This run uses the ASAP7 PDK with modified .lib files. The gates' delay, capacitance and power values were changed, so the results differ from those of the original ASAP7. The other PDK files (.lef, .gds, wire RC) are unchanged.

===== config.mk =====
export PLATFORM = asap7
export DESIGN_NAME = ascii_number_parser
export DESIGN_NICKNAME = d
export VERILOG_FILES = /design/src/rtl/ascii_number_parser.sv
export SDC_FILE = /design/constraint.sdc
export NUM_CORES = 1
export LEC_CHECK = 0
export ABC_CLOCK_PERIOD_IN_PS = 570
export BC_NLDM_LIB_FILES = /design/modified/asap7sc7p5t_AO_RVT_FF_nldm_211120.lib /design/modified/asap7sc7p5t_INVBUF_RVT_FF_nldm_220122.lib /design/modified/asap7sc7p5t_OA_RVT_FF_nldm_211120.lib /design/modified/asap7sc7p5t_SIMPLE_RVT_FF_nldm_211120.lib /design/modified/asap7sc7p5t_SEQ_RVT_FF_nldm_220123.lib
export BUFFER_PORTS_ARGS = -buffer_cell BUFx2_ASAP7_75t_R
export CAP_MARGIN = 10
export CELL_PAD_IN_SITES_DETAIL_PLACEMENT = 2
export CELL_PAD_IN_SITES_GLOBAL_PLACEMENT = 2
export CORE_ASPECT_RATIO = 1.5
export CORE_MARGIN = 1
export CORE_UTILIZATION = 36
export CORNER = BC
export DETAILED_ROUTE_END_ITERATION = 10
export GPL_ROUTABILITY_DRIVEN = 0
export PLACE_DENSITY = 0.77
export SKIP_CTS_REPAIR_TIMING = 1
export SYNTH_ARGS = -nofsm -noshare
export SYNTH_HDL_FRONTEND = slang
export SYNTH_SLANG_ARGS = --single-unit

===== constraint.sdc =====
# times in ps, capacitances in fF
create_clock -name clk -period 570 [get_ports clk]
set_input_delay 28.5 -clock clk [delete_from_list [all_inputs] [get_ports clk]]
set_output_delay 28.5 -clock clk [all_outputs]
set_load 10 [all_outputs]

===== src/rtl/ascii_number_parser.sv =====
// Streaming ASCII-to-integer parser: accumulates digits in a configurable radix/width/sign
// and hands each finished token to the consumer over valid/ready, flagging overflow and bad tokens.
module ascii_number_parser #(
  parameter int WIDTH  = 16,
  parameter int RADIX  = 10,
  parameter bit SIGNED = 1'b0
) (
  input  logic             clk,
  input  logic             rst,
  input  logic [7:0]       in_data,
  input  logic             in_valid,
  output logic             in_ready,
  input  logic             flush,
  output logic [WIDTH-1:0] out_data,
  output logic             out_valid,
  input  logic             out_ready,
  output logic             out_ovf,
  output logic             out_err
);

  typedef enum logic [1:0] {IDLE, ACCUM, EMIT} state_t;

  localparam int               PW          = WIDTH + 5;
  localparam logic [PW-1:0]    RADIX_W     = PW'(RADIX);
  localparam logic [WIDTH-1:0] ONE         = WIDTH'(1);
  localparam logic [WIDTH-1:0] MAX_POS     = {1'b0, {(WIDTH-1){1'b1}}};
  localparam logic [WIDTH-1:0] MIN_NEG_MAG = {1'b1, {(WIDTH-1){1'b0}}};

  state_t           state_q, state_d;
  logic [WIDTH-1:0] acc_q, acc_d;
  logic             neg_q, neg_d;
  logic [3:0]       ndig_q, ndig_d;
  logic             ovf_q, ovf_d;
  logic             last_flush_q, last_flush_d;
  logic [WIDTH-1:0] out_data_q, out_data_d;
  logic             out_valid_q, out_valid_d;
  logic             out_ovf_q, out_ovf_d;
  logic             out_err_q, out_err_d;

  logic             is_digit, is_minus, is_term;
  logic [3:0]       digit_val;
  logic [PW-1:0]    next_exact;
  logic             digit_ovf, range_err, flush_edge, xfer;

  logic [WIDTH-1:0] acc_n;
  logic             neg_n, ovf_n, tok_n, tok_err, tok_term;
  logic [3:0]       ndig_n;

  always_comb begin
    is_digit  = 1'b0;
    digit_val = 4'd0;
    if (in_data >= 8'h30 && in_data <= 8'h39) begin
      is_digit  = 1'b1;
      digit_val = in_data[3:0];
    end else if (RADIX == 16 &&
                 ((in_data >= 8'h41 && in_data <= 8'h46) ||
                  (in_data >= 8'h61 && in_data <= 8'h66))) begin
      is_digit  = 1'b1;
      digit_val = in_data[3:0] + 4'd9;
    end
    is_minus = (in_data == 8'h2D);
    is_term  = (in_data == 8'h20) || (in_data == 8'h0D) || (in_data == 8'h0A);
  end

  // The extended product keeps the bits above WIDTH so overflow is seen on the digit that causes it.
  assign next_exact = {5'b0, acc_q} * RADIX_W + {{(PW-4){1'b0}}, digit_val};
  assign digit_ovf  = |next_exact[PW-1:WIDTH];
  assign range_err  = SIGNED && (neg_q ? (acc_q > MIN_NEG_MAG) : (acc_q > MAX_POS));
  assign flush_edge = flush & ~last_flush_q;
  assign in_ready   = (state_q != EMIT);
  assign xfer       = in_valid & in_ready;

  always_comb begin
    state_d      = state_q;
    acc_d        = acc_q;
    neg_d        = neg_q;
    ndig_d       = ndig_q;
    ovf_d        = ovf_q;
    last_flush_d = flush;
    out_data_d   = out_data_q;
    out_valid_d  = out_valid_q;
    out_ovf_d    = out_ovf_q;
    out_err_d    = 1'b0;

    acc_n    = acc_q;
    neg_n    = neg_q;
    ndig_n   = ndig_q;
    ovf_n    = ovf_q;
    tok_n    = (state_q == ACCUM);
    tok_err  = 1'b0;
    tok_term = flush_edge;

    case (state_q)
      IDLE, ACCUM: begin
        if (xfer) begin
          if (is_digit) begin
            acc_n  = next_exact[WIDTH-1:0];
            ovf_n  = ovf_q | digit_ovf;
            ndig_n = (ndig_q == 4'hF) ? ndig_q : ndig_q + 4'd1;
            tok_n  = 1'b1;
          end else if (is_minus) begin
            if (state_q == IDLE && SIGNED) begin
              neg_n = 1'b1;
              tok_n = 1'b1;
            end else begin
              tok_err = 1'b1;
            end
          end else if (is_term) begin
            tok_term = 1'b1;
          end else begin
            tok_err = 1'b1;
          end
        end

        // A terminator on a lone '-' is treated as a malformed token.
        if (tok_term && tok_n && ndig_n == 4'd0) begin
          tok_err = 1'b1;
        end

        if (tok_err) begin
          acc_d     = '0;
          neg_d     = 1'b0;
          ndig_d    = 4'd0;
          ovf_d     = 1'b0;
          out_err_d = 1'b1;
          state_d   = IDLE;
        end else begin
          acc_d   = acc_n;
          neg_d   = neg_n;
          ndig_d  = ndig_n;
          ovf_d   = ovf_n;
          if (tok_term && tok_n) begin
            state_d = EMIT;
          end else begin
            state_d = tok_n ? ACCUM : IDLE;
          end
        end
      end

      EMIT: begin
        if (!out_valid_q) begin
          out_data_d  = neg_q ? (~acc_q + ONE) : acc_q;
          out_ovf_d   = ovf_q | range_err;
          out_valid_d = 1'b1;
        end else if (out_ready) begin
          out_valid_d = 1'b0;
          acc_d       = '0;
          neg_d       = 1'b0;
          ndig_d      = 4'd0;
          ovf_d       = 1'b0;
          state_d     = IDLE;
        end
      end

      default: state_d = IDLE;
    endcase
  end

  always_ff @(posedge clk) begin
    if (rst) begin
      state_q      <= IDLE;
      acc_q        <= '0;
      neg_q        <= 1'b0;
      ndig_q       <= 4'd0;
      ovf_q        <= 1'b0;
      last_flush_q <= 1'b0;
      out_data_q   <= '0;
      out_valid_q  <= 1'b0;
      out_ovf_q    <= 1'b0;
      out_err_q    <= 1'b0;
    end else begin
      state_q      <= state_d;
      acc_q        <= acc_d;
      neg_q        <= neg_d;
      ndig_q       <= ndig_d;
      ovf_q        <= ovf_d;
      last_flush_q <= last_flush_d;
      out_data_q   <= out_data_d;
      out_valid_q  <= out_valid_d;
      out_ovf_q    <= out_ovf_d;
      out_err_q    <= out_err_d;
    end
  end

  assign out_data  = out_data_q;
  assign out_valid = out_valid_q;
  assign out_ovf   = out_ovf_q;
  assign out_err   = out_err_q;

endmodule


===== asap7_excerpts/config.mk =====
# From asap7/config.mk (excerpt)
# A value set with ?= is a default, which the design's own settings replace.
export DONT_USE_CELLS          = *x1p*_ASAP7* *xp*_ASAP7*
export DONT_USE_CELLS          += SDF* ICG*
export IO_PLACER_H             ?= M4
export IO_PLACER_V             ?= M5
export PLACE_DENSITY ?= 0.60
export MIN_ROUTING_LAYER       ?= M2
export MIN_CLK_ROUTING_LAYER   ?= M4
export MAX_ROUTING_LAYER       ?= M7

===== asap7_excerpts/tech.lef =====
# From asap7/lef/asap7_tech_1x_201209.lef (excerpt)
LAYER M2
  TYPE ROUTING ;
  DIRECTION HORIZONTAL ;
  WIDTH 0.018 ;
  PITCH 0.045 0.036 ;
END M2
LAYER M3
  TYPE ROUTING ;
  DIRECTION VERTICAL ;
  PITCH 0.036 ;
  WIDTH 0.018 ;
END M3
LAYER M4
  TYPE ROUTING ;
  DIRECTION HORIZONTAL ;
  PITCH 0.048 ;
  WIDTH 0.024 ;
END M4
LAYER M5
  TYPE ROUTING ;
  DIRECTION VERTICAL ;
  PITCH 0.048 ;
  WIDTH 0.024 ;
END M5
LAYER M6
  TYPE ROUTING ;
  DIRECTION HORIZONTAL ;
  PITCH 0.064 ;
  WIDTH 0.032 ;
END M6
LAYER M7
  TYPE ROUTING ;
  DIRECTION VERTICAL ;
  PITCH 0.064 ;
  WIDTH 0.032 ;
  TYPE ROUTING ;
  DIRECTION VERTICAL ;
END M7
# From asap7/lef/asap7sc7p5t_28_R_1x_220121a.lef (excerpt)
SITE asap7sc7p5t
  CLASS CORE ;
  SIZE 0.054 BY 0.270 ;
END asap7sc7p5t

===== asap7_excerpts/setRC.tcl =====
# From asap7/setRC.tcl (excerpt)
# kohm/um and fF/um, for estimates until the routed wires are extracted.
set_layer_rc -layer M2 -resistance 4.62311E-02 -capacitance 1.84542E-01
set_layer_rc -layer M3 -resistance 3.63251E-02 -capacitance 1.53955E-01
set_layer_rc -layer M4 -resistance 2.03083E-02 -capacitance 1.89434E-01
set_layer_rc -layer M5 -resistance 1.93005E-02 -capacitance 1.71593E-01
set_layer_rc -layer M6 -resistance 1.18619E-02 -capacitance 1.76146E-01
set_layer_rc -layer M7 -resistance 1.25311E-02 -capacitance 1.47030E-01
set_wire_rc -signal -resistance 3.23151E-02 -capacitance 1.73323E-01
set_wire_rc -clock -resistance 5.13971E-02 -capacitance 1.44549E-01

===== asap7_excerpts/modified/cells.lib =====
/* modified .lib: these are not the original PDK's values */
/* Excerpt of the modified library that the flow read. It holds, for a selection of cell families,
   the type with the most total area after synthesis of the first run. It also covers part of the
   worst setup path after synthesis of the first run. Some of that path's arcs have their delay
   table, with only the index points near the path's slews and loads. Of an arc's conditions, only
   those that set its delay on the path are kept. The other tables are samples, cut to their first
   index points. All files have the units and conditions of the first. Other cells, attributes and
   tables are omitted. */
/* /design/modified/asap7sc7p5t_AO_RVT_FF_nldm_211120.lib (modified) */
library (asap7sc7p5t_AO_RVT_FF_nldm_211120) {
  delay_model : table_lookup;
  capacitive_load_unit (1,ff);
  leakage_power_unit : "1pW";
  time_unit : "1ps";
  voltage_unit : "1V";
  nom_voltage : 0.77;
  lu_table_template (delay_template_7x7_x1) {
    variable_1 : input_net_transition;
    variable_2 : total_output_net_capacitance;
  }
  cell (AO21x1_ASAP7_75t_R) {
    area : 0.08748;
    leakage_power () {
      value : 59.0509;
    }
    pin (Y) {
      direction : output;
      function : "(A1 * A2) + (B)";
    }
    pin (A1) {
      direction : input;
      capacitance : 0.824611;
    }
    pin (A2) {
      direction : input;
      capacitance : 0.84345;
    }
    pin (B) {
      direction : input;
      capacitance : 0.843836;
    }
  }
  cell (AO221x2_ASAP7_75t_R) {
    area : 0.16038;
    pin (Y) {
      direction : output;
      function : "(A1 * A2) + (B1 * B2) + (C)";
      timing () {
        related_pin : "B1";
        timing_sense : positive_unate;
        timing_type : combinational;
        when : "(A1 * !A2 * B2 * !C)";
        cell_rise (delay_template_7x7_x1) {
          index_1 ("20, 40, 80");
          index_2 ("5.76, 11.52");
          values ( \
            "30.0127, 37.6671", \
            "34.7364, 42.4202", \
            "41.1248, 48.9171" \
          );
        }
      }
    }
    pin (A1) {
      direction : input;
      capacitance : 0.696846;
    }
    pin (A2) {
      direction : input;
      capacitance : 0.650941;
    }
    pin (B1) {
      direction : input;
      capacitance : 0.758937;
    }
    pin (B2) {
      direction : input;
      capacitance : 0.714384;
    }
    pin (C) {
      direction : input;
      capacitance : 0.710217;
    }
  }
}
/* /design/modified/asap7sc7p5t_INVBUF_RVT_FF_nldm_220122.lib (modified) */
library (asap7sc7p5t_INVBUF_RVT_FF_nldm_211120) {
  lu_table_template (delay_template_7x7_x1) {
    variable_1 : input_net_transition;
    variable_2 : total_output_net_capacitance;
  }
  cell (BUFx2_ASAP7_75t_R) {
    area : 0.0729;
    leakage_power () {
      value : 66.9735;
    }
    pin (Y) {
      direction : output;
      function : "A";
    }
    pin (A) {
      direction : input;
      capacitance : 0.525108;
    }
  }
  cell (BUFx6f_ASAP7_75t_R) {
    area : 0.1458;
    pin (Y) {
      direction : output;
      function : "A";
      timing () {
        related_pin : "A";
        timing_sense : positive_unate;
        timing_type : combinational;
        cell_rise (delay_template_7x7_x1) {
          index_1 ("20, 40, 80, 160");
          index_2 ("5.76, 11.52");
          values ( \
            "19.3801, 22.7142", \
            "23.3942, 26.8118", \
            "28.648, 32.1797", \
            "35.1469, 38.8768" \
          );
        }
      }
    }
    pin (A) {
      direction : input;
      capacitance : 1.21318;
    }
  }
  cell (INVx1_ASAP7_75t_R) {
    area : 0.04374;
    leakage_power () {
      value : 21.5267;
    }
    pin (Y) {
      direction : output;
      function : "!A";
      timing () {
        related_pin : "A";
        timing_sense : negative_unate;
        timing_type : combinational;
        cell_fall (delay_template_7x7_x1) {
          index_1 ("80, 160");
          index_2 ("2.88, 5.76");
          values ( \
            "25.7025, 38.1208", \
            "32.8093, 49.0528" \
          );
        }
      }
    }
    pin (A) {
      direction : input;
      capacitance : 0.827296;
    }
  }
}
/* /design/modified/asap7sc7p5t_OA_RVT_FF_nldm_211120.lib (modified) */
library (asap7sc7p5t_OA_RVT_FF_nldm_211120) {
  lu_table_template (delay_template_7x7_x1) {
    variable_1 : input_net_transition;
    variable_2 : total_output_net_capacitance;
  }
  cell (OA211x2_ASAP7_75t_R) {
    area : 0.11664;
    leakage_power () {
      value : 96.6856;
    }
    pin (Y) {
      direction : output;
      function : "(A1 * B * C) + (A2 * B * C)";
    }
    pin (A1) {
      direction : input;
      capacitance : 0.681869;
    }
    pin (A2) {
      direction : input;
      capacitance : 0.718728;
    }
    pin (B) {
      direction : input;
      capacitance : 0.550641;
    }
    pin (C) {
      direction : input;
      capacitance : 0.563549;
    }
  }
  cell (OA31x2_ASAP7_75t_R) {
    area : 0.2187;
    pin (Y) {
      direction : output;
      function : "(A1 * B1) + (A2 * B1) + (A3 * B1)";
      timing () {
        related_pin : "A3";
        timing_sense : positive_unate;
        timing_type : combinational;
        cell_rise (delay_template_7x7_x1) {
          index_1 ("5, 10");
          index_2 ("1.44, 2.88, 5.76");
          values ( \
            "30.7467, 35.3571, 42.8691", \
            "32.7978, 37.313, 44.905" \
          );
        }
      }
    }
    pin (A1) {
      direction : input;
      capacitance : 1.23084;
    }
    pin (A2) {
      direction : input;
      capacitance : 1.23627;
    }
    pin (A3) {
      direction : input;
      capacitance : 1.45995;
    }
    pin (B1) {
      direction : input;
      capacitance : 0.700767;
    }
  }
}
/* /design/modified/asap7sc7p5t_SIMPLE_RVT_FF_nldm_211120.lib (modified) */
library (asap7sc7p5t_SIMPLE_RVT_FF_nldm_250407) {
  lu_table_template (delay_template_7x7) {
    variable_1 : input_net_transition;
    variable_2 : total_output_net_capacitance;
  }
  power_lut_template (power_template_7x7) {
    variable_1 : input_transition_time;
    variable_2 : total_output_net_capacitance;
  }
  cell (AND2x2_ASAP7_75t_R) {
    area : 0.08748;
    cell_leakage_power : 58.4893;
    leakage_power () {
      value : 58.4893;
    }
    pin (Y) {
      direction : output;
      function : "(A * B)";
    }
    pin (A) {
      direction : input;
      capacitance : 0.678632;
    }
    pin (B) {
      direction : input;
      capacitance : 0.692413;
    }
  }
  cell (AND3x1_ASAP7_75t_R) {
    area : 0.08748;
    pin (Y) {
      direction : output;
      function : "(A * B * C)";
      timing () {
        related_pin : "A";
        timing_sense : positive_unate;
        timing_type : combinational;
        cell_rise (delay_template_7x7) {
          index_1 ("40, 80");
          index_2 ("0.72, 1.44");
          values ( \
            "31.6333, 35.2118", \
            "38.2082, 41.8235" \
          );
        }
      }
    }
    pin (A) {
      direction : input;
      capacitance : 0.783986;
    }
    pin (B) {
      direction : input;
      capacitance : 0.734936;
    }
    pin (C) {
      direction : input;
      capacitance : 0.7745;
    }
  }
  cell (FAx1_ASAP7_75t_R) {
    area : 0.20412;
    cell_leakage_power : 75.6236;
    leakage_power () {
      value : 75.6236;
    }
    pin (CON) {
      direction : output;
      function : "(!A * !B) + (!A * !CI) + (!B * !CI)";
    }
    pin (SN) {
      direction : output;
      function : "(A * B * !CI) + (A * !B * CI) + (!A * B * CI) + (!A * !B * !CI)";
      timing () {
        related_pin : "CI";
        timing_sense : positive_unate;
        timing_type : combinational;
        when : "(A * !B)";
        cell_rise (delay_template_7x7) {
          index_1 ("10, 20, 40, 80");
          index_2 ("2.88, 5.76");
          values ( \
            "67.9178, 112.403", \
            "71.7228, 116.282", \
            "79.0853, 124.069", \
            "90.959, 138.822" \
          );
        }
      }
    }
    pin (A) {
      direction : input;
      capacitance : 2.41107;
    }
    pin (B) {
      direction : input;
      capacitance : 2.64554;
    }
    pin (CI) {
      direction : input;
      capacitance : 1.94852;
    }
  }
  cell (NAND2x1_ASAP7_75t_R) {
    area : 0.08748;
    cell_leakage_power : 47.4648;
    leakage_power () {
      value : 47.4648;
    }
    pin (Y) {
      direction : output;
      function : "(!A) + (!B)";
      timing () {
        related_pin : "A";
        timing_sense : negative_unate;
        timing_type : combinational;
        cell_rise (delay_template_7x7) {
          index_1 ("5, 10");
          index_2 ("0.72, 1.44, 2.88");
          values ( \
            "8.14269, 10.2451, 14.3318", \
            "9.86368, 11.9786, 16.0931" \
          );
        }
      }
      internal_power () {
        related_pin : "B";
        rise_power (power_template_7x7) {
          index_1 ("5, 10, 20");
          index_2 ("0.72, 1.44");
          values ( \
            "0.274532, 0.300152", \
            "0.250389, 0.272617", \
            "0.241854, 0.255152" \
          );
        }
      }
    }
    pin (A) {
      direction : input;
      capacitance : 1.34872;
    }
    pin (B) {
      direction : input;
      capacitance : 1.35069;
    }
  }
  cell (NOR2x1_ASAP7_75t_R) {
    area : 0.08748;
    cell_leakage_power : 22.019;
    leakage_power () {
      value : 22.019;
    }
    pin (Y) {
      direction : output;
      function : "(!A * !B)";
      timing () {
        related_pin : "B";
        timing_sense : negative_unate;
        timing_type : combinational;
        cell_fall (delay_template_7x7) {
          index_1 ("5, 10, 20");
          index_2 ("1.44, 2.88");
          values ( \
            "9.10558, 13.2732", \
            "10.8868, 15.095", \
            "13.7118, 18.7324" \
          );
        }
      }
    }
    pin (A) {
      direction : input;
      capacitance : 1.34001;
    }
    pin (B) {
      direction : input;
      capacitance : 1.35815;
    }
  }
  cell (OR3x1_ASAP7_75t_R) {
    area : 0.08748;
    cell_leakage_power : 61.8857;
    leakage_power () {
      value : 61.8857;
    }
    pin (Y) {
      direction : output;
      function : "(A) + (B) + (C)";
    }
    pin (A) {
      direction : input;
      capacitance : 0.660232;
    }
    pin (B) {
      direction : input;
      capacitance : 0.619319;
    }
    pin (C) {
      direction : input;
      capacitance : 0.652731;
    }
  }
  cell (OR3x2_ASAP7_75t_R) {
    area : 0.10206;
    pin (Y) {
      direction : output;
      function : "(A) + (B) + (C)";
      timing () {
        related_pin : "C";
        timing_sense : positive_unate;
        timing_type : combinational;
        cell_rise (delay_template_7x7) {
          index_1 ("10, 20");
          index_2 ("1.44, 2.88");
          values ( \
            "14.7596, 17.126", \
            "17.6359, 20.0078" \
          );
        }
      }
    }
    pin (A) {
      direction : input;
      capacitance : 0.661117;
    }
    pin (B) {
      direction : input;
      capacitance : 0.619265;
    }
    pin (C) {
      direction : input;
      capacitance : 0.649842;
    }
  }
  cell (XNOR2x2_ASAP7_75t_R) {
    area : 0.16038;
    cell_leakage_power : 106.512;
    leakage_power () {
      value : 106.512;
    }
    pin (Y) {
      direction : output;
      function : "(A * B) + (!A * !B)";
      internal_power () {
        related_pin : "B";
        rise_power (power_template_7x7) {
          index_1 ("5, 10");
          index_2 ("1.44, 2.88");
          values ( \
            "0.922507, 0.937066", \
            "0.913694, 0.927382" \
          );
        }
      }
    }
    pin (A) {
      direction : input;
      capacitance : 1.13635;
    }
    pin (B) {
      direction : input;
      capacitance : 1.06506;
    }
  }
  cell (XOR2x1_ASAP7_75t_R) {
    area : 0.17496;
    pin (Y) {
      direction : output;
      function : "(A * !B) + (!A * B)";
      timing () {
        related_pin : "A";
        timing_sense : positive_unate;
        timing_type : combinational;
        when : "!B";
        cell_rise (delay_template_7x7) {
          index_1 ("20, 40");
          index_2 ("1.44, 2.88, 5.76");
          values ( \
            "26.1463, 31.5597, 42.0114", \
            "30.6392, 35.9974, 46.4425" \
          );
        }
      }
    }
    pin (A) {
      direction : input;
      capacitance : 1.78547;
    }
    pin (B) {
      direction : input;
      capacitance : 1.78177;
    }
  }
}
/* /design/modified/asap7sc7p5t_SEQ_RVT_FF_nldm_220123.lib (modified) */
library (asap7sc7p5t_SEQ_RVT_FF_nldm_220123) {
  lu_table_template (delay_template_7x7) {
    variable_1 : input_net_transition;
    variable_2 : total_output_net_capacitance;
  }
  power_lut_template (passive_power_template_7x1) {
    variable_1 : input_transition_time;
  }
  cell (DFFHQNx1_ASAP7_75t_R) {
    area : 0.2916;
    leakage_power () {
      value : 82.8839;
    }
    pin (QN) {
      direction : output;
      function : "IQN";
      timing () {
        related_pin : "CLK";
        timing_sense : non_unate;
        timing_type : rising_edge;
        cell_rise (delay_template_7x7) {
          index_1 ("5, 10");
          index_2 ("2.88, 5.76, 11.52");
          values ( \
            "73.1566, 88.8371, 116.285", \
            "75.8042, 91.52, 118.991" \
          );
        }
      }
    }
    pin (CLK) {
      direction : input;
      capacitance : 0.600311;
      internal_power () {
        when : "(!D * !QN)";
        fall_power (passive_power_template_7x1) {
          index_1 ("5, 10, 20");
          values ( \
            "0.569352, 0.564756, 0.560666" \
          );
        }
      }
    }
    pin (D) {
      direction : input;
      capacitance : 0.714552;
    }
    ff (IQN,IQNN) {
      clocked_on : "CLK";
      next_state : "!D";
    }
  }
}

# results with the modified .lib
Cells and area after synthesis of the first run, for the excerpt's cell types
Instances and area: DFFHQNx1 (number 43, area of all instances 12.539 um^2); XNOR2x2 (number 32, area of all instances 5.132 um^2); NAND2x1 (number 43, area of all instances 3.762 um^2); AND2x2 (number 35, area of all instances 3.062 um^2); INVx1 (number 64, area of all instances 2.799 um^2); OA211x2 (number 24, area of all instances 2.799 um^2); AND3x1 (number 30, area of all instances 2.624 um^2); AO21x1 (number 22, area of all instances 1.925 um^2); NOR2x1 (number 22, area of all instances 1.925 um^2); OR3x1 (number 19, area of all instances 1.662 um^2); BUFx2 (number 22, area of all instances 1.604 um^2); FAx1 (number 4, area of all instances 0.816 um^2); XOR2x1 (number 3, area of all instances 0.525 um^2); BUFx6f (number 3, area of all instances 0.437 um^2); OA31x2 (number 2, area of all instances 0.437 um^2); AO221x2 (number 1, area of all instances 0.160 um^2); OR3x2 (number 1, area of all instances 0.102 um^2); types not in the excerpt (26) (number 161, area of all instances 19.654 um^2); total (number 531, area of all instances 61.965 um^2).

Worst setup path after synthesis of the first run, arc by arc
Ideal clock, no wire load.

Path type: flip-flop to flip-flop. Launch clock arrival: 0.0 ps.

Arcs: DFFHQNx1 (pins CLK->QN, transitions rise->rise, input slew 0.0 ps, fanout 3, output load 3.81 fF, cell delay 75.6 ps); BUFx6f (pins A->Y, transitions rise->rise, input slew 53.5 ps, fanout 10, output load 10.35 fF, cell delay 27.9 ps); NOR2x1 (pins B->Y, transitions rise->fall, input slew 17.0 ps, fanout 2, output load 1.59 fF, cell delay 13.3 ps); INVx1 (pins A->Y, transitions fall->rise, input slew 15.6 ps, fanout 2, output load 3.30 fF, cell delay 16.8 ps); FAx1 (pins CI->SN, transitions rise->rise, input slew 24.3 ps, fanout 4, output load 4.48 fF, cell delay 98.2 ps); INVx1 (pins A->Y, transitions rise->fall, input slew 115.3 ps, fanout 4, output load 4.02 fF, cell delay 34.4 ps); OR3x1 (pins B->Y, transitions fall->fall, input slew 45.2 ps, fanout 1, output load 1.74 fF, cell delay 31.8 ps); OAI21x1 (pins B->Y, transitions fall->rise, input slew 15.1 ps, fanout 1, output load 0.76 fF, cell delay 11.2 ps); AO221x2 (pins B1->Y, transitions rise->rise, input slew 30.7 ps, fanout 6, output load 7.02 fF, cell delay 34.2 ps); XOR2x1 (pins A->Y, transitions rise->rise, input slew 24.7 ps, fanout 4, output load 3.38 fF, cell delay 34.4 ps); AND3x1 (pins A->Y, transitions rise->rise, input slew 41.2 ps, fanout 2, output load 1.36 fF, cell delay 35.0 ps); AND5x1 (pins E->Y, transitions rise->rise, input slew 18.4 ps, fanout 2, output load 1.74 fF, cell delay 45.7 ps); AND5x1 (pins E->Y, transitions rise->rise, input slew 25.2 ps, fanout 1, output load 0.64 fF, cell delay 42.3 ps); OR3x2 (pins C->Y, transitions rise->rise, input slew 16.5 ps, fanout 1, output load 1.46 fF, cell delay 16.7 ps); OA31x2 (pins A3->Y, transitions rise->rise, input slew 7.9 ps, fanout 1, output load 0.71 fF, cell delay 29.6 ps).

Arrival: 547.2 ps. Data required time: 544.9 ps. Path slack: -2.4 ps.

# results with the modified .lib
==> results of run 1 <==
==> power by group through the flow <==
stage	clock network [W]	registers, W	logic, W
floorplan	0	0.0000925	0.0000154
global placement	0	0.0000926	0.0000187
detailed placement	0	0.0000926	0.0000189
CTS	0.000128	0.0000891	0.0000190
global route	0.000131	0.0000892	0.0000203
finish	0.000127	0.0000891	0.0000194
==> worst min-delay path by stage <==
stage / endpoint / cells after the start
2_1_floorplan: last_flush_q / 1
3_3_place_gp: acc_q[15] / 2
3_5_place_dp: acc_q[15] / 2
4_1_cts: acc_q[15] / 2
5_1_grt: acc_q[15] / 4
6_report: acc_q[15] / 4
==> worst min-delay path, delay by kind of cell <==
family | cells | cell delay (ps)
compound gates | 1 | 7
buf+inv | 3 | 48
==> cells in the mapped netlist (all sizes together) (4+ instances only) <==
cell    number
OR4         11
OAI21       10
XNOR2       34
OA211       24
INV         65
NAND2       43
OR5          5
AND3        30
AO22         5
OR3         20
BUF         42
OR2         13
FA           4
MAJ          5
NAND3        5
AO21        22
AND2        36
NOR2        22
AND5        10
OA21        15
OAI22       15
XOR2        14
NOR3         4
AND4         8
DFFHQN      43
AOI21       10
==> cells by family after synthesis <==
group | count (synthesis) | share of synthesized area
XOR/XNOR | 48 | 0.125
adder cells (fa/ha/maj) | 9 | 0.0238
buffers and inverters | 107 | 0.104
AO/OA/AOI/OAI | 117 | 0.228
AND/OR/NAND/NOR | 207 | 0.316
flip-flops | 43 | 0.202
==> layer usage <==
| layer | vias up | track usage | part of all wire |
|---|---|---|---|
| M2 | 2698 | 0.141 | 0.33 |
| M6 | 0 | 0 | 0 |
| M7 | - | 0 | 0 |
| M1 | 1838 | - | - |
| M4 | 25 | 0.0122 | 0.031 |
| M5 | 0 | 0.0166 | 0.018 |
| M3 | 125 | 0.215 | 0.62 |
==> final cells by class <==
class                      instances  share of cell area
multi-input combinational        381               0.634
clock buffer                       7              0.0204
sequential                        43               0.185
inverter                          65              0.0422
tap                              118              0.0508
clock inverter                     1             0.00473
timing repair buffer              55              0.0632
==> state kept, by name (all words and copies together) (netlist names) <==
signal,cells
acc_q,16
last_flush_q,1
out_valid,1
ndig_q,4
out_err,1
ovf_q,1
out_data,16
out_ovf,1
state_q,2
==> stage by stage <==
| stage | utilization | total power [W] |
|---|---|---|
| 3_3_place_gp | 0.388 | 0.000111 |
| 2_1_floorplan | - | 0.000108 |
| 5_1_grt | 0.400 | 0.000241 |
| 6_report | 0.400 | 0.000236 |
| 3_5_place_dp | 0.388 | 0.000112 |
| 4_1_cts | 0.398 | 0.000236 |
==> run_results.csv, run 1 <==
group,metric,value,unit
floorplan,die_w,12.7,um
routing,m2_length,517,um
timing,finalHoldViolCount,0,
pwr,p_leak,33.4,nW
routing,wl_m4,48,um
final_layout,fill_cells,1118,
global_routing,overflow,0,
critical_path,crit_cells,14,
worst_hold_path,hp-start,"rst",
floorplan,num_io_pins,33,
floorplan,dieArea,230,um^2
timing,whs,9.42,ps
pwr,peakVddDrop,1.77,mV
critical_path,max_stage_delay,76,ps
clock_tree,numCtsBuffers,5,
timing,finalCritPeriodShare,0.941,
critical_path,crit_chain,"XNOR2x2 > OR3x1 > INVx1 > FAx1 > NOR2x1 > OA21x2 > AO22x1 > AO221x2 > XOR2x1 > AND3x1 > AND5x1 > AND5x1 > OR3x2 > OA31x2",
pwr,intPower,0.000170,W
clock_tree,root_buffer,"BUFx4",
pwr,clkPwrFrac,0.540,
critical_path,worstPathRequired,609,ps
pwr,power_density,3480,mW/mm^2
logic_synthesis,synth.distinct_cells,43,
global_routing,grt_pass1_wl,2420,um
critical_path,crit_fanout,6,
routing,ant_nets,0,
critical_path,worstReg2RegStart,"acc_q[1]",
pwr,pwr-share-seq,0.378,
critical_path,path_buf_inv,1,
routing,route.detailed.drc,0,
placement,place_area,65.8,um^2
final_layout,layout_common_cells,"INVx1, NAND2x1, DFFHQNx1",
floorplan,coreArea,169,um^2
critical_path,critPathArrivalTime,575,ps
final_layout,seq_area,12.5,um^2
placement,placedCellCount,658,
timing,period_minus_slack,536,ps
floorplan,start_util,0.366,
routing,viasPerCell,6.99,
clock_tree,htree_levels,2,
routing,vias,4686,
critical_path,critPathKind,"reg -> reg",
placement,place_hpwl,1220,um
final_layout,drive_gt1_frac,0.377,
routing,drtIter0Drc,58,
logic_synthesis,netlist.top_cell.by_area,"DFFHQNx1",
final_layout,fin_area,67.8,um^2
logic_synthesis,async_flop_share,0,
critical_path,startpoint,"acc_q[1]",
routing,wl_per_cell,2.31,um
final_layout,final_common_cell,"INVx1",
logic_synthesis,synthCells,531,
timing,finalSetupViolCount,0,
global_routing,grt_max_degree,38,
critical_path,worstRegToRegCells,14,
critical_path,cp-end-kind,"flip-flop",
timing,drv_slew,0,
final_layout,finalNonFillerCells,670,
floorplan,die_h,18.1,um
clock_tree,clock_sinks,43,
timing,max_freq,1.86,GHz
clock_tree,tritoncts,"built",
timing,rsz0062_at_grt,"no",
run,max-cap-violations,0,
global_routing,grt_pass1_vias,4829,
pwr,p_sw,0.0000653,W
floorplan,floorplan.rows,59,
logic_synthesis,syn_area,62.0,um^2
timing,tightest_slew,114,ps
final_layout,finalNetCount,568,
critical_path,cp-endpoint,"ovf_q",
timing,relSlewSlack,0.643,
placement,port-buffer-count,32,
final_layout,syn_to_final_growth,9.39,%
timing,setup_tns,0,ps
clock_tree,clock_latency,53,ps
logic_synthesis,syn_area_per_cell,0.117,um^2
placement,pre_cts_slack,38.2,ps
clock_tree,clkTransAtPathRegs,28,ps
critical_path,r2r_end,"ovf_q",
routing,wl_m3,956,um
logic_synthesis,ys.flop_type,"DFFHQNx1",
logic_synthesis,ys.warnings.count,1,
critical_path,crit_top_cell,"AND5x1",
final_layout,multi_input_area,43.0,um^2
logic_synthesis,ys_ff_latch,43,
timing,finClkSkew,5.24,ps
critical_path,path_delay_family,"simple AND/OR/NAND/NOR gates",
routing,dr.pass1.iters,4,
routing,finalWirelength,1550,um
critical_path,crit_path_start_kind,"flip-flop",
pwr,p_comb_frac,0.082,
logic_synthesis,ys_seq_area_frac,0.202,
critical_path,rrSetupSlack,34,ps
final_layout,antenna_cells,0,
logic_synthesis,yosysTopAreaCellShare,0.202,
worst_hold_path,hold_path.class,"in -> reg",
timing,final.setup.worst_slack,33.6,ps
outcome,status,"complete, no violations",
pwr,p_sw_frac,0.277,
logic_synthesis,yosys-top-cells-area,"DFFHQNx1, XNOR2x2, NAND2x1, AND2x2, INVx1",
logic_synthesis,mappedNetlistNets,548,
critical_path,slowest_stage,"DFFHQNx1",
global_routing,grt_usage,0.0816,
clock_tree,clock_path_buffers,2,
Note: power is estimated with default switching activity, not from simulation.
==> inputs of run 2 (changes only) <==
Settings changed: CORE_UTILIZATION 36 to 30, PLACE_DENSITY 0.77 to 0.66.
# results with the modified .lib
==> run_results.csv, run 2 (synthesis results as in run 1) <==
group,metric,value,unit
clock_tree,htree_levels,2,
final_layout,layout_common_cells,"INVx1, NAND2x1, DFFHQNx1",
final_layout,fin_area,67.5,um^2
timing,finalCritPeriodShare,0.934,
critical_path,critPathKind,"reg -> reg",
timing,finClkSkew,3.53,ps
critical_path,worstRegToRegCells,14,
timing,tightest_slew,161,ps
critical_path,crit_path_start_kind,"flip-flop",
floorplan,num_io_pins,33,
routing,viasPerCell,6.75,
floorplan,die_w,13.7,um
timing,setup_tns,0,ps
routing,wl_per_cell,2.32,um
global_routing,grt_pass1_vias,4590,
timing,finalSetupViolCount,0,
global_routing,grt_max_degree,38,
critical_path,worstPathRequired,609,ps
critical_path,cp-endpoint,"ovf_q",
floorplan,floorplan.rows,64,
critical_path,cp-end-kind,"flip-flop",
clock_tree,clock_latency,52,ps
timing,finalHoldViolCount,0,
timing,relSlewSlack,0.498,
routing,wl_m3,961,um
timing,rsz0062_at_grt,"no",
pwr,power_density,2830,mW/mm^2
global_routing,overflow,0,
floorplan,dieArea,269,um^2
final_layout,finalNetCount,569,
worst_hold_path,hold_path.class,"in -> reg",
critical_path,r2r_end,"ovf_q",
floorplan,coreArea,202,um^2
routing,route.detailed.drc,0,
timing,period_minus_slack,532,ps
routing,drtIter0Drc,58,
global_routing,grt_usage,0.0715,
routing,dr.pass1.iters,3,
placement,place_hpwl,1260,um
placement,port-buffer-count,32,
pwr,peakVddDrop,1.08,mV
clock_tree,clock_path_buffers,2,
outcome,status,"complete, no violations",
clock_tree,numCtsBuffers,5,
placement,place_area,66.2,um^2
critical_path,critPathArrivalTime,571,ps
pwr,p_leak,32.9,nW
critical_path,crit_fanout,6,
clock_tree,clkTransAtPathRegs,26,ps
routing,finalWirelength,1580,um
timing,max_freq,1.88,GHz
critical_path,startpoint,"acc_q[1]",
run,max-cap-violations,0,
critical_path,rrSetupSlack,38,ps
routing,vias,4597,
final_layout,antenna_cells,0,
critical_path,worstReg2RegStart,"acc_q[1]",
final_layout,syn_to_final_growth,8.92,%
clock_tree,root_buffer,"BUFx4",
routing,wl_m4,45,um
global_routing,grt_pass1_wl,2430,um
floorplan,die_h,19.6,um
routing,ant_nets,0,
routing,m2_length,546,um
floorplan,start_util,0.307,
final_layout,final_common_cell,"INVx1",
final_layout,drive_gt1_frac,0.378,
clock_tree,tritoncts,"built",
clock_tree,clock_sinks,43,
timing,drv_slew,0,
==> run 2: changes by cell type in the layout (fill, tap and decap cells not counted), sizes merged <==
cell	delta
INV	+1
==> run 2: final cells by class <==
cell class | count | area (um^2)
clock buffers | 6 | 0.656
clock inverters | 2 | 0.379
fillers | 1219 | 134
inverters | 65 | 2.86
multi-input cells | 381 | 43.0
flip-flops and latches | 43 | 12.5
well taps | 128 | 3.73
repair buffers | 56 | 4.37
==> run 2: worst min path at each step <==
stage	startpoint	end	slack, ps	cells past startpoint
4_1_cts	rst	acc_q[15]	-21	2
5_1_grt	rst	acc_q[15]	8	4
2_1_floorplan	flush	last_flush_q	30	1
6_report	rst	acc_q[15]	10	4
3_3_place_gp	rst	acc_q[15]	42	2
3_5_place_dp	rst	acc_q[15]	42	2
==> run 2: layer usage <==
metal / part of all wire / vias up / global-route usage
M1: - / 1845 / -
M2: 0.35 / 2620 / 0.127
M3: 0.61 / 113 / 0.184
M4: 0.028 / 19 / 0.0102
M5: 0.016 / 0 / 0.0164
M6: 0 / 0 / 0
M7: 0 / - / 0
==> run 2: worst max-delay path, cell delays in order, from the launching register on <==
cell,delay (ps)
DFFHQNx1,76
XNOR2x2,47
OR3x1,25
INVx1,12
FAx1,37
NOR2x1,22
OA21x2,33
AO22x1,19
AO221x2,33
XOR2x1,37
AND3x1,37
AND5x1,48
AND5x1,43
OR3x2,17
OA31x2,30
==> run 2: metrics by stage <==
step                hold slack, ps  setup slack (ps)  cells   util  total power, W
floorplan                     29.9             0.587    531      -        0.000108
global placement              41.7              47.1    669  0.328        0.000111
detailed placement            42.0              36.8    669  0.328        0.000112
CTS                          -20.9              36.5    677  0.333        0.000192
global route                  8.02              19.3    681  0.335        0.000196
finish                        9.69              37.9    681  0.335        0.000191
==> run 2: report_power, final <==
| group | leakage [nW] | switching [W] | internal, W | total, W |
|---|---|---|---|---|
| logic | 28.6 | 0.0000136 | 0.00000594 | 0.0000195 |
| registers | 3.90 | 0.000000316 | 0.0000887 | 0.0000890 |
| clock network | 0.477 | 0.0000498 | 0.0000326 | 0.0000824 |
==> inputs of run 3 (changes only) <==
Settings changed: ABC_AREA from default to 1, PLACE_DENSITY 0.66 to 0.67.
# results with the modified .lib
==> run_results.csv, run 3 <==
group,metric,value,unit
timing,finalHoldViolCount,0,
routing,vias,4608,
final_layout,final_common_cell,"NAND2x1",
floorplan,dieArea,277,um^2
timing,relSlewSlack,0.361,
worst_hold_path,holdPathEnd,"acc_q[0]",
clock_tree,clkTransAtPathRegs,26,ps
floorplan,num_io_pins,33,
routing,wl_m4,34,um
placement,place_hpwl,1310,um
final_layout,antenna_cells,0,
timing,whs,2.95,ps
timing,finalCritPeriodShare,0.868,
logic_synthesis,ys.warnings.count,1,
logic_synthesis,mappedNetlistNets,592,
final_layout,syn_to_final_growth,8.21,%
logic_synthesis,syn_area,64.0,um^2
run,max-cap-violations,0,
critical_path,crit_fanout,6,
logic_synthesis,synthTopCellsByCount,"NAND2x1, AO21x1, INVx1",
clock_tree,clock_latency,51,ps
global_routing,grt_pass1_vias,4899,
worst_hold_path,hold_depth,4,
logic_synthesis,synthCells,575,
routing,m2_length,522,um
critical_path,r2r_end,"ovf_q",
routing,finalWirelength,1560,um
global_routing,grt.busiest_layer,"M3",
logic_synthesis,ys_seq_area_frac,0.196,
timing,rsz0062_at_grt,"no",
floorplan,coreArea,208,um^2
timing,finalSetupViolCount,0,
final_layout,finalNetCount,620,
logic_synthesis,yosysMostFrequentCell,"NAND2x1",
critical_path,worstPathRequired,602,ps
logic_synthesis,ys_ff_latch,43,
timing,setup_tns,0,ps
pwr,peakVddDrop,1.31,mV
critical_path,worstRegToRegCells,17,
logic_synthesis,netlist.top_cell.by_area,"DFFHQNx1",
routing,dr.pass1.iters,3,
logic_synthesis,ys.flop_type,"DFFHQNx1",
critical_path,critPathKind,"reg -> reg",
floorplan,die_w,13.9,um
floorplan,floorplan.rows,65,
clock_tree,numCtsBuffers,5,
final_layout,multi_input_area,44.2,um^2
pwr,p_leak,31.8,nW
global_routing,grt_pass1_wl,2460,um
clock_tree,clock_sinks,43,
final_layout,fill_cells,1303,
placement,port-buffer-count,32,
critical_path,cp-end-kind,"flip-flop",
logic_synthesis,syn_area_per_cell,0.111,um^2
logic_synthesis,synth.distinct_cells,38,
pwr,power_density,2640,mW/mm^2
global_routing,grt_util_m4,0.0102,
timing,drv_slew,0,
worst_hold_path,hp-start,"in_data[0]",
routing,drtIter0Drc,47,
global_routing,grt_util_m3,0.186,
critical_path,critPathArrivalTime,527,ps
routing,viasPerCell,6.29,
global_routing,grt_max_degree,34,
logic_synthesis,async_flop_share,0,
critical_path,rrSetupSlack,75,ps
logic_synthesis,yosysTopAreaCellShare,0.196,
routing,wl_per_cell,2.12,um
logic_synthesis,yosys-top-cells-area,"DFFHQNx1, NAND2x1, AO21x1, AOI21x1, NOR2x1",
worst_hold_path,hold_path.class,"in -> reg",
final_layout,finalNonFillerCells,733,
outcome,status,"complete, no violations",
floorplan,die_h,19.9,um
final_layout,seq_area,12.5,um^2
global_routing,grt_usage,0.0707,
clock_tree,root_buffer,"BUFx4",
timing,max_freq,2.02,GHz
routing,route.detailed.drc,0,
timing,tightest_slew,205,ps
critical_path,worstReg2RegStart,"acc_q[3]",
final_layout,drive_gt1_frac,0.290,
floorplan,start_util,0.307,
timing,period_minus_slack,495,ps
critical_path,crit_path_start_kind,"flip-flop",
timing,finClkSkew,3.59,ps
global_routing,m2_usage,0.122,
global_routing,overflow,0,
final_layout,layout_common_cells,"NAND2x1, AO21x1, INVx1",
clock_tree,tritoncts,"built",
placement,placedCellCount,720,
routing,wl_m3,965,um
clock_tree,clock_path_buffers,2,
routing,ant_nets,0,
clock_tree,htree_levels,2,
==> run 3: logic make-up (layout without fill, tap and decap cells) <==
group / after synthesis / count (layout) / share of synthesized area
adders and majority gates: 4 / 4 / 0.0128
AOI/OAI and AO/OA: 166 / 166 / 0.284
DFF: 43 / 43 / 0.196
xor gates and xnor gates: 25 / 25 / 0.0634
and+or+nand+nor: 219 / 219 / 0.331
buffers and inverters: 118 / 146 / 0.113
==> run 3: final cells by class <==
cell class,count,area share
Timing Repair Buffer,49,0.0539
Inverter,90,0.0615
Multi-Input combinational cell,414,0.639
Clock inverter,2,0.00232
Sequential cell,43,0.181
Tap cell,130,0.0548
Clock buffer,5,0.00737
==> run 3: metrics by stage <==
stage	worst slack (ps)	power, W	utilization	cell area (um^2)
2_1_floorplan	67.9	0.000110	-	64.0
3_3_place_gp	87.6	0.000113	0.327	68.1
3_5_place_dp	80.0	0.000113	0.327	68.1
4_1_cts	73.7	0.000184	0.330	68.8
5_1_grt	54.6	0.000188	0.332	69.2
6_report	75.3	0.000183	0.332	69.2
==> run 3: how the worst max path moves through the flow <==
stage,start,to,slack [ps],cells after the start
floorplan,acc_q[11],ovf_q,68,18
global placement,acc_q[3],acc_q[11],88,15
detailed placement,acc_q[3],acc_q[11],80,15
CTS,acc_q[3],ovf_q,74,16
global route,acc_q[3],ovf_q,55,16
finish,acc_q[3],ovf_q,75,17
==> run 3: critical path, stage by stage (launching register included) <==
cell and delay (ps):
DFFHQNx1 116, INVx3 28, NAND2x1 19, AO21x1 19
INVx1 16, FAx1 40, AOI21x1 22, NAND2x1 17
AOI21x1 20, XOR2x2 47, AOI21x1 17, NAND2x1 19
NOR2x1 21, AO21x1 20, NAND2x1 12, NOR2x1 12
AO21x1 18, AOI21x1 8
==> run 3: report_power, final <==
group          switching [W]  internal (W)
Clock              0.0000471     0.0000258
Sequential       0.000000328     0.0000888
Combinational      0.0000147    0.00000631
Total              0.0000622      0.000121
==> run 3: per-layer routing <==
metal,part of all wire,vias to the layer above
M1,-,1899
M2,0.34,2602
M3,0.62,81
M4,0.022,26
M5,0.022,0
M6,0,0
M7,0,-
